==> config.mk <==
export PLATFORM = ihp-sg13g2
export DESIGN_NAME = pipelined_rca
export DESIGN_NICKNAME = d
export VERILOG_FILES = /design/src/rtl/adder_pkg.sv /design/src/rtl/rca_segment.sv /design/src/rtl/pipelined_rca.sv
export SDC_FILE = /design/constraint.sdc
export NUM_CORES = 1
export LEC_CHECK = 0
export BUFFER_PORTS_ARGS = -buffer_cell sg13g2_buf_2
export CORE_ASPECT_RATIO = 0.7
export CORE_MARGIN = 20
export CORE_UTILIZATION = 58
export DETAILED_ROUTE_END_ITERATION = 6
export GPL_TIMING_DRIVEN = 1
export PLACE_DENSITY = 0.82
export SLEW_MARGIN = 20
export SYNTH_ARGS = -nofsm -noshare
export SYNTH_HDL_FRONTEND = slang
export SYNTH_SLANG_ARGS = --single-unit
==> constraint.sdc <==
create_clock -name clk -period 1.2 [get_ports clk]
set_clock_uncertainty 0.15 [all_clocks]
set_input_delay 0 -clock clk [delete_from_list [all_inputs] [get_ports clk]]
set_output_delay 0 -clock clk [all_outputs]
set_load 0.05 [all_outputs]
==> src/rtl/adder_pkg.sv <==
// Shared definitions for the pipelined ripple-carry adder family.
package adder_pkg;

  // Per-stage control bits. The data fields (sum_lo/a_hi via the shifting lane,
  // b_hi via the skew register) change width from stage to stage, so they are
  // declared inside each stage's generate block instead of in this struct.
  typedef struct packed {
    logic valid;
    logic carry;
    logic ovf;   // only meaningful in the stage that adds the MSB segment
  } stage_ctrl_t;

  // Pipeline depth: one stage per SEG-bit segment. Guarded against SEG == 0 so
  // the legality check below can report the problem instead of a divide error.
  function automatic int unsigned calc_nstage(input int unsigned width,
                                              input int unsigned seg);
    return (seg == 0) ? 1 : width / seg;
  endfunction

  // Segment size must be non-zero and divide the word evenly.
  function automatic bit seg_legal(input int unsigned width, input int unsigned seg);
    return (seg >= 1) && (width >= seg) && ((width % seg) == 0);
  endfunction

endpackage

==> src/rtl/rca_segment.sv <==
// Combinational SEG-bit ripple-carry adder slice; one instance per pipeline stage.
module rca_segment #(
  parameter int unsigned SEG = 4
) (
  input  logic [SEG-1:0] a,
  input  logic [SEG-1:0] b,
  input  logic           cin,
  output logic [SEG-1:0] sum,
  output logic           cout,
  output logic           carry_msb_in
);

  logic [SEG:0] c;

  // Bit-serial ripple: c[i] is the carry into bit i.
  always_comb begin
    c    = '0;
    sum  = '0;
    c[0] = cin;
    for (int i = 0; i < int'(SEG); i++) begin
      sum[i]   = a[i] ^ b[i] ^ c[i];
      c[i + 1] = (a[i] & b[i]) | (c[i] & (a[i] ^ b[i]));
    end
  end

  assign cout         = c[SEG];
  // Carry into the top bit of the slice; used for signed overflow in the last stage.
  assign carry_msb_in = c[SEG-1];

endmodule

==> src/rtl/pipelined_rca.sv <==
// Pipelined ripple-carry adder/subtractor with valid/ready on both sides.
// Each stage adds one SEG-bit segment; the carry is registered between stages.
module pipelined_rca
  import adder_pkg::*;
#(
  parameter int unsigned WIDTH = 16,
  parameter int unsigned SEG   = 4
) (
  input  logic             clk,
  input  logic             rst,
  input  logic             in_valid,
  output logic             in_ready,
  input  logic [WIDTH-1:0] a,
  input  logic [WIDTH-1:0] b,
  input  logic             cin,
  input  logic             sub,
  output logic             out_valid,
  input  logic             out_ready,
  output logic [WIDTH-1:0] sum,
  output logic             cout,
  output logic             ovf
);

  localparam int unsigned NSTAGE = calc_nstage(WIDTH, SEG);

  if (!seg_legal(WIDTH, SEG)) begin : g_param_check
    $error("pipelined_rca: SEG must be >= 1 and divide WIDTH");
  end

  // Whole pipe moves together; a full pipe with a blocked output freezes,
  // bubbles included.
  logic             advance;
  logic [WIDTH-1:0] b_eff;
  logic             c0;

  assign advance  = out_ready || !out_valid;
  assign in_ready = advance;

  // Subtract as A + ~B + 1; cin is ignored in subtract mode.
  assign b_eff = sub ? ~b : b;
  assign c0    = sub ? 1'b1 : cin;

  for (genvar k = 0; k < NSTAGE; k++) begin : g_stage
    localparam int unsigned InW = WIDTH - k * SEG;  // b bits not yet consumed

    logic [InW-1:0]   b_in;
    // Lane: unconsumed a bits in the low part, finished sum segments shifted in
    // from the top. After the last stage it holds exactly the sum.
    logic [WIDTH-1:0] lane_in;
    logic [WIDTH-1:0] lane_d;
    logic [WIDTH-1:0] lane_q;
    logic             c_in;
    logic             v_in;
    logic [SEG-1:0]   seg_sum;
    logic             seg_cout;
    logic             seg_msb;
    stage_ctrl_t      ctrl_d;
    stage_ctrl_t      ctrl_q;

    if (k == 0) begin : g_head
      assign b_in    = b_eff;
      assign lane_in = a;
      assign c_in    = c0;
      assign v_in    = in_valid;
    end else begin : g_body
      assign b_in    = g_stage[k-1].g_skew.b_rem_q;
      assign lane_in = g_stage[k-1].lane_q;
      assign c_in    = g_stage[k-1].ctrl_q.carry;
      assign v_in    = g_stage[k-1].ctrl_q.valid;
    end

    rca_segment #(
      .SEG(SEG)
    ) u_seg (
      .a           (lane_in[SEG-1:0]),
      .b           (b_in[SEG-1:0]),
      .cin         (c_in),
      .sum         (seg_sum),
      .cout        (seg_cout),
      .carry_msb_in(seg_msb)
    );

    if (WIDTH == SEG) begin : g_lane_single
      assign lane_d = seg_sum;
    end else begin : g_lane_shift
      assign lane_d = {seg_sum, lane_in[WIDTH-1:SEG]};
    end

    assign ctrl_d = '{valid: v_in, carry: seg_cout, ovf: seg_msb ^ seg_cout};

    // Stage register: valid, carry, overflow and the sum/a lane.
    always_ff @(posedge clk) begin
      if (rst) begin
        ctrl_q <= '0;
        lane_q <= '0;
      end else if (advance) begin
        ctrl_q <= ctrl_d;
        lane_q <= lane_d;
      end
    end

    if (k < NSTAGE - 1) begin : g_skew
      logic [InW-SEG-1:0] b_rem_q;

      // Skew register: the b bits later stages still have to add.
      always_ff @(posedge clk) begin
        if (rst) begin
          b_rem_q <= '0;
        end else if (advance) begin
          b_rem_q <= b_in[InW-1:SEG];
        end
      end
    end
  end

  assign out_valid = g_stage[NSTAGE-1].ctrl_q.valid;
  assign sum       = g_stage[NSTAGE-1].lane_q;
  assign cout      = g_stage[NSTAGE-1].ctrl_q.carry;
  assign ovf       = g_stage[NSTAGE-1].ctrl_q.ovf;

endmodule

==> results of run 1 <==
-- what timing repair did --
action | 4_1_cts | 5_1_grt
resized for setup | 3 | 27
setup buffers | 1 | 9
pin swaps | 0 | 13
endpoints found under the hold margin | 65 | 0
hold buffers | 41 | 0
endpoints found under the setup margin | 2 | 43
-- final timing paths --
check / startpoint / endpoint / cells past startpoint
max: out_valid$_SDFFE_PP0P_ / g_stage[2].lane_q[15]$_SDFFE_PP0P_ / 6
min: sub / g_stage[0].lane_q[14]$_SDFFE_PP0P_ / 6
max reg2reg: out_valid$_SDFFE_PP0P_ / g_stage[2].lane_q[15]$_SDFFE_PP0P_ / 6
min reg2reg: g_stage[1].lane_q[8]$_SDFFE_PP0P_ / g_stage[1].lane_q[8]$_SDFFE_PP0P_ / 2
-- worst reg2reg max path, stage delays in order, from the launching register on --
cell and delay, ns:
dfrbpq_2 0.19, nor2b_2 0.13, inv_2 0.04, buf_2 0.12, buf_1 0.18, o21ai_1 0.22, nor3_2 0.09
-- power by group --
part           internal [µW]  switching, µW
logic                    296            354
registers               4610           82.9
clock network           2030           1000
-- sequential cells by signal (all words and copies together) (netlist names) --
signal	cells
g_stage.g_skew.b_rem_q	24
sum	16
g_stage.c_in	3
g_stage.v_in	3
g_stage.lane_q	48
cout	1
out_valid	1
ovf	1
-- synthesized netlist by cell type (2+ instances only) --
| library cell | instances | area (µm²) |
|---|---|---|
| nand2_1 | 157 | 1139 |
| dfrbpq_1 | 97 | 4752 |
| a21oi_1 | 85 | 771.1 |
| nor2_1 | 43 | 312.1 |
| buf_1 | 29 | 210.5 |
| xnor2_1 | 28 | 406.4 |
| nor3_1 | 25 | 226.8 |
| o21ai_1 | 20 | 181.4 |
| xor2_1 | 15 | 217.7 |
| inv_1 | 8 | 43.55 |
| buf_2 | 7 | 63.50 |
| a21o_1 | 5 | 63.50 |
| a22oi_1 | 4 | 43.39 |
| and3_1 | 4 | 50.80 |
| and2_1 | 3 | 27.22 |
| nand3_1 | 3 | 27.22 |
| a221oi_1 | 2 | 29.03 |
| inv_2 | 2 | 14.52 |
| nor2b_1 | 2 | 18.14 |
| or2_1 | 2 | 18.14 |
-- through the flow --
stage	area, µm²	util [%]
floorplan	9451	-
global placement	10200	70.86
detailed placement	10200	70.86
CTS	11720	81.43
global route	11840	82.32
finish	11840	82.32
-- cells by family (layout without fill, tap and decap cells) --
family / after synthesis / count (layout) / share of synthesized area, %
other: 1 / 97 / 0.08292
AND/OR/NAND/NOR: 244 / 244 / 21.48
buffers and inverters: 48 / 212 / 4.581
AO/OA/AOI/OAI: 116 / 116 / 12.44
flip-flops: 97 / 97 / 54.29
XOR/XNOR: 43 / 43 / 7.131
-- final cells by class --
type | count | area [µm²] | area share (%)
flip-flops and latches | 97 | 4757 | 40.17
multi-input cells | 403 | 3654 | 30.85
repair buffers | 170 | 1836 | 15.50
clock buffers | 17 | 749.3 | 6.327
tie cells | 97 | 704.0 | 5.944
clock inverters | 15 | 81.65 | 0.6893
inverters | 10 | 61.69 | 0.5208
-- metal layers --
layer,global-route usage [%],part of all wire [%],up-vias
Metal5,0,0.086,-
Metal4,0.6005,8.0,2
Metal3,13.37,39,239
Metal2,23.56,53,2101
Metal1,-,-,2280
==> results.sh, run 1 <==
export IMPL_cellLeakagePower_uw=0.2605
export IMPL_syn_area_per_cell_um2=15.94
export IMPL_drive_gt1_share_pct=14.34
export IMPL_vias=4622
export IMPL_critPathLaunchType="flip-flop"
export IMPL_cts_sink_count=97
export IMPL_yosys_warnings=1
export IMPL_clkLatencyLatePin_ns=0.30
export IMPL_die_y_um=142.8
export IMPL_taps=0
export IMPL_cp_top_family="buffers and inverters"
export IMPL_cp_max_fo=8
export IMPL_fin_total_pwr_uw=8377
export IMPL_slowest_delay_ns=0.22
export IMPL_crit_arrival_ns=1.25
export IMPL_antenna_found_initial=0
export IMPL_cpMaxStageDelayCell="o21ai_1"
export IMPL_reg2reg_setup_slack_ns=-0.03
export IMPL_final_cell_mix="nand2_1 (155), tiehi (97), dfrbpq_1 (94)"
export IMPL_routedWlPerCell_um=23.10
export IMPL_cts_clk_slew_worst_paths_ns=0.03
export IMPL_grt_util_all_layers_pct=9.067
export IMPL_setup_slack_ns=-0.03078
export IMPL_drv_fanout=1
export IMPL_final_cells=809
export IMPL_wl_metal2_um=9929
export IMPL_tightest_slew_ns=0.2373
export IMPL_worstPathCellList="nor2b_2 > inv_2 > buf_2 > buf_1 > o21ai_1 > nor3_2"
export IMPL_synth_seq_cells=97
export IMPL_diodes=0
export IMPL_cp_data_required_time_ns=1.22
export IMPL_ctsHtreeMaxLevel=4
export IMPL_drc=0
export IMPL_coreArea_mm2=0.01439
export IMPL_wl_metal4_um=1491
export IMPL_netlist_instances=549
export IMPL_ir_drop_uv=9103
export IMPL_maxSlewViolCount=0
export IMPL_drtIter0Drc=281
export IMPL_outcome="finished, violations left"
export IMPL_violations="max-fanout violations, negative setup slack"
export IMPL_hold_path_class="input pin to flip-flop"
export IMPL_synthFlopType="dfrbpq_1"
export IMPL_initial_core_util_pct=60.83
export IMPL_rows=26
export IMPL_overflow=0
export IMPL_dp_cells=729
export IMPL_grt_start_max_net_pins=17
export IMPL_hpwl_um=11570
export IMPL_routed_wirelength_um=18680
export IMPL_cts_tree="built"
export IMPL_grt_pass1_vias=4529
export IMPL_crit_buf_inv=3
export IMPL_port_buffers=57
export IMPL_cts_buffer_depth=2
export IMPL_pwr_density_cell_mw_per_mm2=707.2
export IMPL_ys_seq_area_share_pct=54.29
export IMPL_layout_min_cycle_time_ns=1.231
export IMPL_die_width_um=186.8
export IMPL_drt_pre_antenna_iters=4
export IMPL_timing_hold_ws_ns=0.09680
export IMPL_worstSetupPathType="flip-flop to flip-flop"
export IMPL_grt_first_pass_wirelength_um=27890
export IMPL_wl_metal3_um=7247
export IMPL_fmax_ghz=0.8125
export IMPL_fin_crit_sh_pct=102.6
export IMPL_ys_types=28
export IMPL_setup_tns_ns=-0.03078
export IMPL_numCtsBuffers=17
export IMPL_fillerInstances=487
export IMPL_area_growth_pct=35.32
export IMPL_ant_nets=0
export IMPL_cts_root_buf="buf_8"
export IMPL_fin_nets=834
export IMPL_place_congestion=0.5066
export IMPL_hold_viol_final=0
export IMPL_setup_violations=1
export IMPL_layout_commonest_cell="nand2_1"
export IMPL_ios=58
export IMPL_relSlewSlack_pct=90.53
export IMPL_dieArea_mm2=0.02667
export IMPL_viasPerCell=5.713
export IMPL_place_ws_ns=0.009090
export IMPL_drv_cap=0
export IMPL_syn_cell_area_mm2=0.008753
export IMPL_cp_end_kind="flip-flop"
No activity file was read; power rests on OpenSTA's default activity.
==> inputs of run 2 (changes only) <==
--- a/config.mk
+++ b/config.mk
@@ -16,3 +16,4 @@
 export SYNTH_ARGS = -nofsm -noshare
 export SYNTH_HDL_FRONTEND = slang
 export SYNTH_SLANG_ARGS = --single-unit
+export TNS_END_PERCENT = 1
==> results.sh, run 2 (synthesis gave the netlist of run 1 again) <==
export IMPL_hpwl_um=11570
export IMPL_critPathLaunchType="flip-flop"
export IMPL_cts_buffer_depth=2
export IMPL_cts_clk_slew_worst_paths_ns=0.03
export IMPL_vias=4564
export IMPL_rsz0062_at_grt="true"
export IMPL_taps=0
export IMPL_tightest_slew_ns=0.2283
export IMPL_reg2reg_setup_slack_ns=-0.002
export IMPL_dieArea_mm2=0.02667
export IMPL_crit_arrival_ns=1.22
export IMPL_cpMaxStageDelayCell="dfrbpq_2"
export IMPL_drv_cap=0
export IMPL_viasPerCell=5.670
export IMPL_final_cells=805
export IMPL_cp_max_fo=4
export IMPL_violations="max-fanout violations, negative setup slack"
export IMPL_die_y_um=142.8
export IMPL_initial_core_util_pct=60.83
export IMPL_hold_viol_final=0
export IMPL_hold_path_depth=4
export IMPL_pwr_density_cell_mw_per_mm2=708.1
export IMPL_hold_path_class="input pin to flip-flop"
export IMPL_fin_nets=830
export IMPL_setup_slack_ns=-0.002106
export IMPL_cp_end_kind="flip-flop"
export IMPL_final_cell_mix="nand2_1 (155), tiehi (97), dfrbpq_1 (94)"
export IMPL_fin_crit_sh_pct=100.2
export IMPL_clkLatencyLatePin_ns=0.30
export IMPL_grt_pass1_vias=4529
export IMPL_finish_instance_area_mm2=0.01181
export IMPL_slowest_delay_ns=0.20
export IMPL_fillerInstances=490
export IMPL_place_congestion=0.5066
export IMPL_setup_violations=1
export IMPL_routedWlPerCell_um=22.60
export IMPL_drtIter0Drc=365
export IMPL_grt_start_max_net_pins=17
export IMPL_area_growth_pct=34.89
export IMPL_layout_min_cycle_time_ns=1.202
export IMPL_die_width_um=186.8
export IMPL_routed_wirelength_um=18190
export IMPL_relSlewSlack_pct=90.89
export IMPL_overflow=0
export IMPL_ant_nets=0
export IMPL_drv_fanout=1
export IMPL_maxSlewViolCount=0
export IMPL_dp_cells=729
export IMPL_place_ws_ns=0.009090
export IMPL_ir_drop_uv=9096
export IMPL_post_route_util_pct=82.06
export IMPL_worstPathCellList="o21ai_1 > a21o_1 > nand2_2 > a21oi_2 > a21o_1 > a21oi_1"
export IMPL_fmax_ghz=0.8319
export IMPL_grt_util_all_layers_pct=9.067
export IMPL_cp_common_cell="a21o_1"
export IMPL_coreArea_mm2=0.01439
export IMPL_drive_gt1_share_pct=14.16
export IMPL_outcome="finished, violations left"
export IMPL_port_buffers=57
export IMPL_rows=26
export IMPL_worst_r2r_cell_count=6
export IMPL_ios=58
export IMPL_cts_tree="built"
export IMPL_numCtsBuffers=17
export IMPL_cp_data_required_time_ns=1.22
export IMPL_timing_hold_ws_ns=0.1094
export IMPL_placed_area_mm2=0.01020
export IMPL_cellLeakagePower_uw=0.2622
export IMPL_diodes=0
export IMPL_drt_pre_antenna_iters=5
export IMPL_drc=0
export IMPL_cts_root_buf="buf_8"
export IMPL_layout_commonest_cell="nand2_1"
export IMPL_largest_reg_flops=48
export IMPL_ctsHtreeMaxLevel=4
export IMPL_top_register="g_stage.lane_q"
export IMPL_worstSetupPathType="flip-flop to flip-flop"
export IMPL_cts_sink_count=97
export IMPL_grt_first_pass_wirelength_um=27890
export IMPL_antenna_found_initial=0
-- run 2: changes by cell type in the layout (fill, tap and decap cells not counted), sizes merged --
cell  previous run  this run
buf            146       142
-- run 2: metrics by stage --
| step | TNS (ns) | power (µW) |
|---|---|---|
| after floorplan | 0 | 5059 |
| final | -0.002106 | 8361 |
| after global routing | -0.1749 | 8588 |
| after detailed placement | 0 | 5222 |
| after CTS | 0 | 8324 |
| after global placement | 0 | 5197 |
-- run 2: layer usage --
metal | track usage (%) | vias up | wire [µm]
Metal5 | 0 | - | 66
Metal4 | 0.6005 | 11 | 1175
Metal3 | 13.37 | 200 | 7078
Metal2 | 23.56 | 2081 | 9869
Metal1 | - | 2272 | -
-- run 2: worst paths after layout --
path                                                           end                         startpoint
worst max-delay path                  g_stage[3].c_in$_SDFFE_PP0P_       g_stage[2].c_in$_SDFFE_PP0P_
worst min-delay path            g_stage[0].lane_q[11]$_SDFFE_PP0P_                              a[15]
worst max register to register        g_stage[3].c_in$_SDFFE_PP0P_       g_stage[2].c_in$_SDFFE_PP0P_
worst min register to register   g_stage[1].lane_q[8]$_SDFFE_PP0P_  g_stage[1].lane_q[8]$_SDFFE_PP0P_
-- run 2: layout make-up --
| class | count | area [µm²] | share of cell area (%) |
|---|---|---|---|
| clock inverter | 15 | 81.65 | 0.6916 |
| timing repair buffer | 166 | 1805 | 15.29 |
| tie | 97 | 704.0 | 5.963 |
| multi-input combinational | 403 | 3647 | 30.89 |
| inverter | 10 | 61.69 | 0.5225 |
| clock buffer | 17 | 749.3 | 6.347 |
| sequential | 97 | 4757 | 40.30 |
-- run 2: repair_timing --
| action | 4_1_cts | 5_1_grt |
|---|---|---|
| pin swaps | 0 | 11 |
| hold buffers | 41 | 0 |
| resized for setup | 3 | 26 |
| setup buffers | 1 | 5 |
| endpoints found under the hold margin | 65 | 0 |
| setup endpoints to repair | 2 | 43 |
-- run 2: power breakdown --
part	internal (µW)	total (µW)	switching, µW
Sequential	4610	4690	82.3
Combinational	295	645	350
Clock	2030	3020	993
Total	6940	8360	1420
-- run 2: critical path, delay by kind of cell (launching register included) --
family             cells  cell delay, ns
DFF                    1            0.20
and+or+nand+nor        1            0.09
AOI/OAI and AO/OA      5            0.64
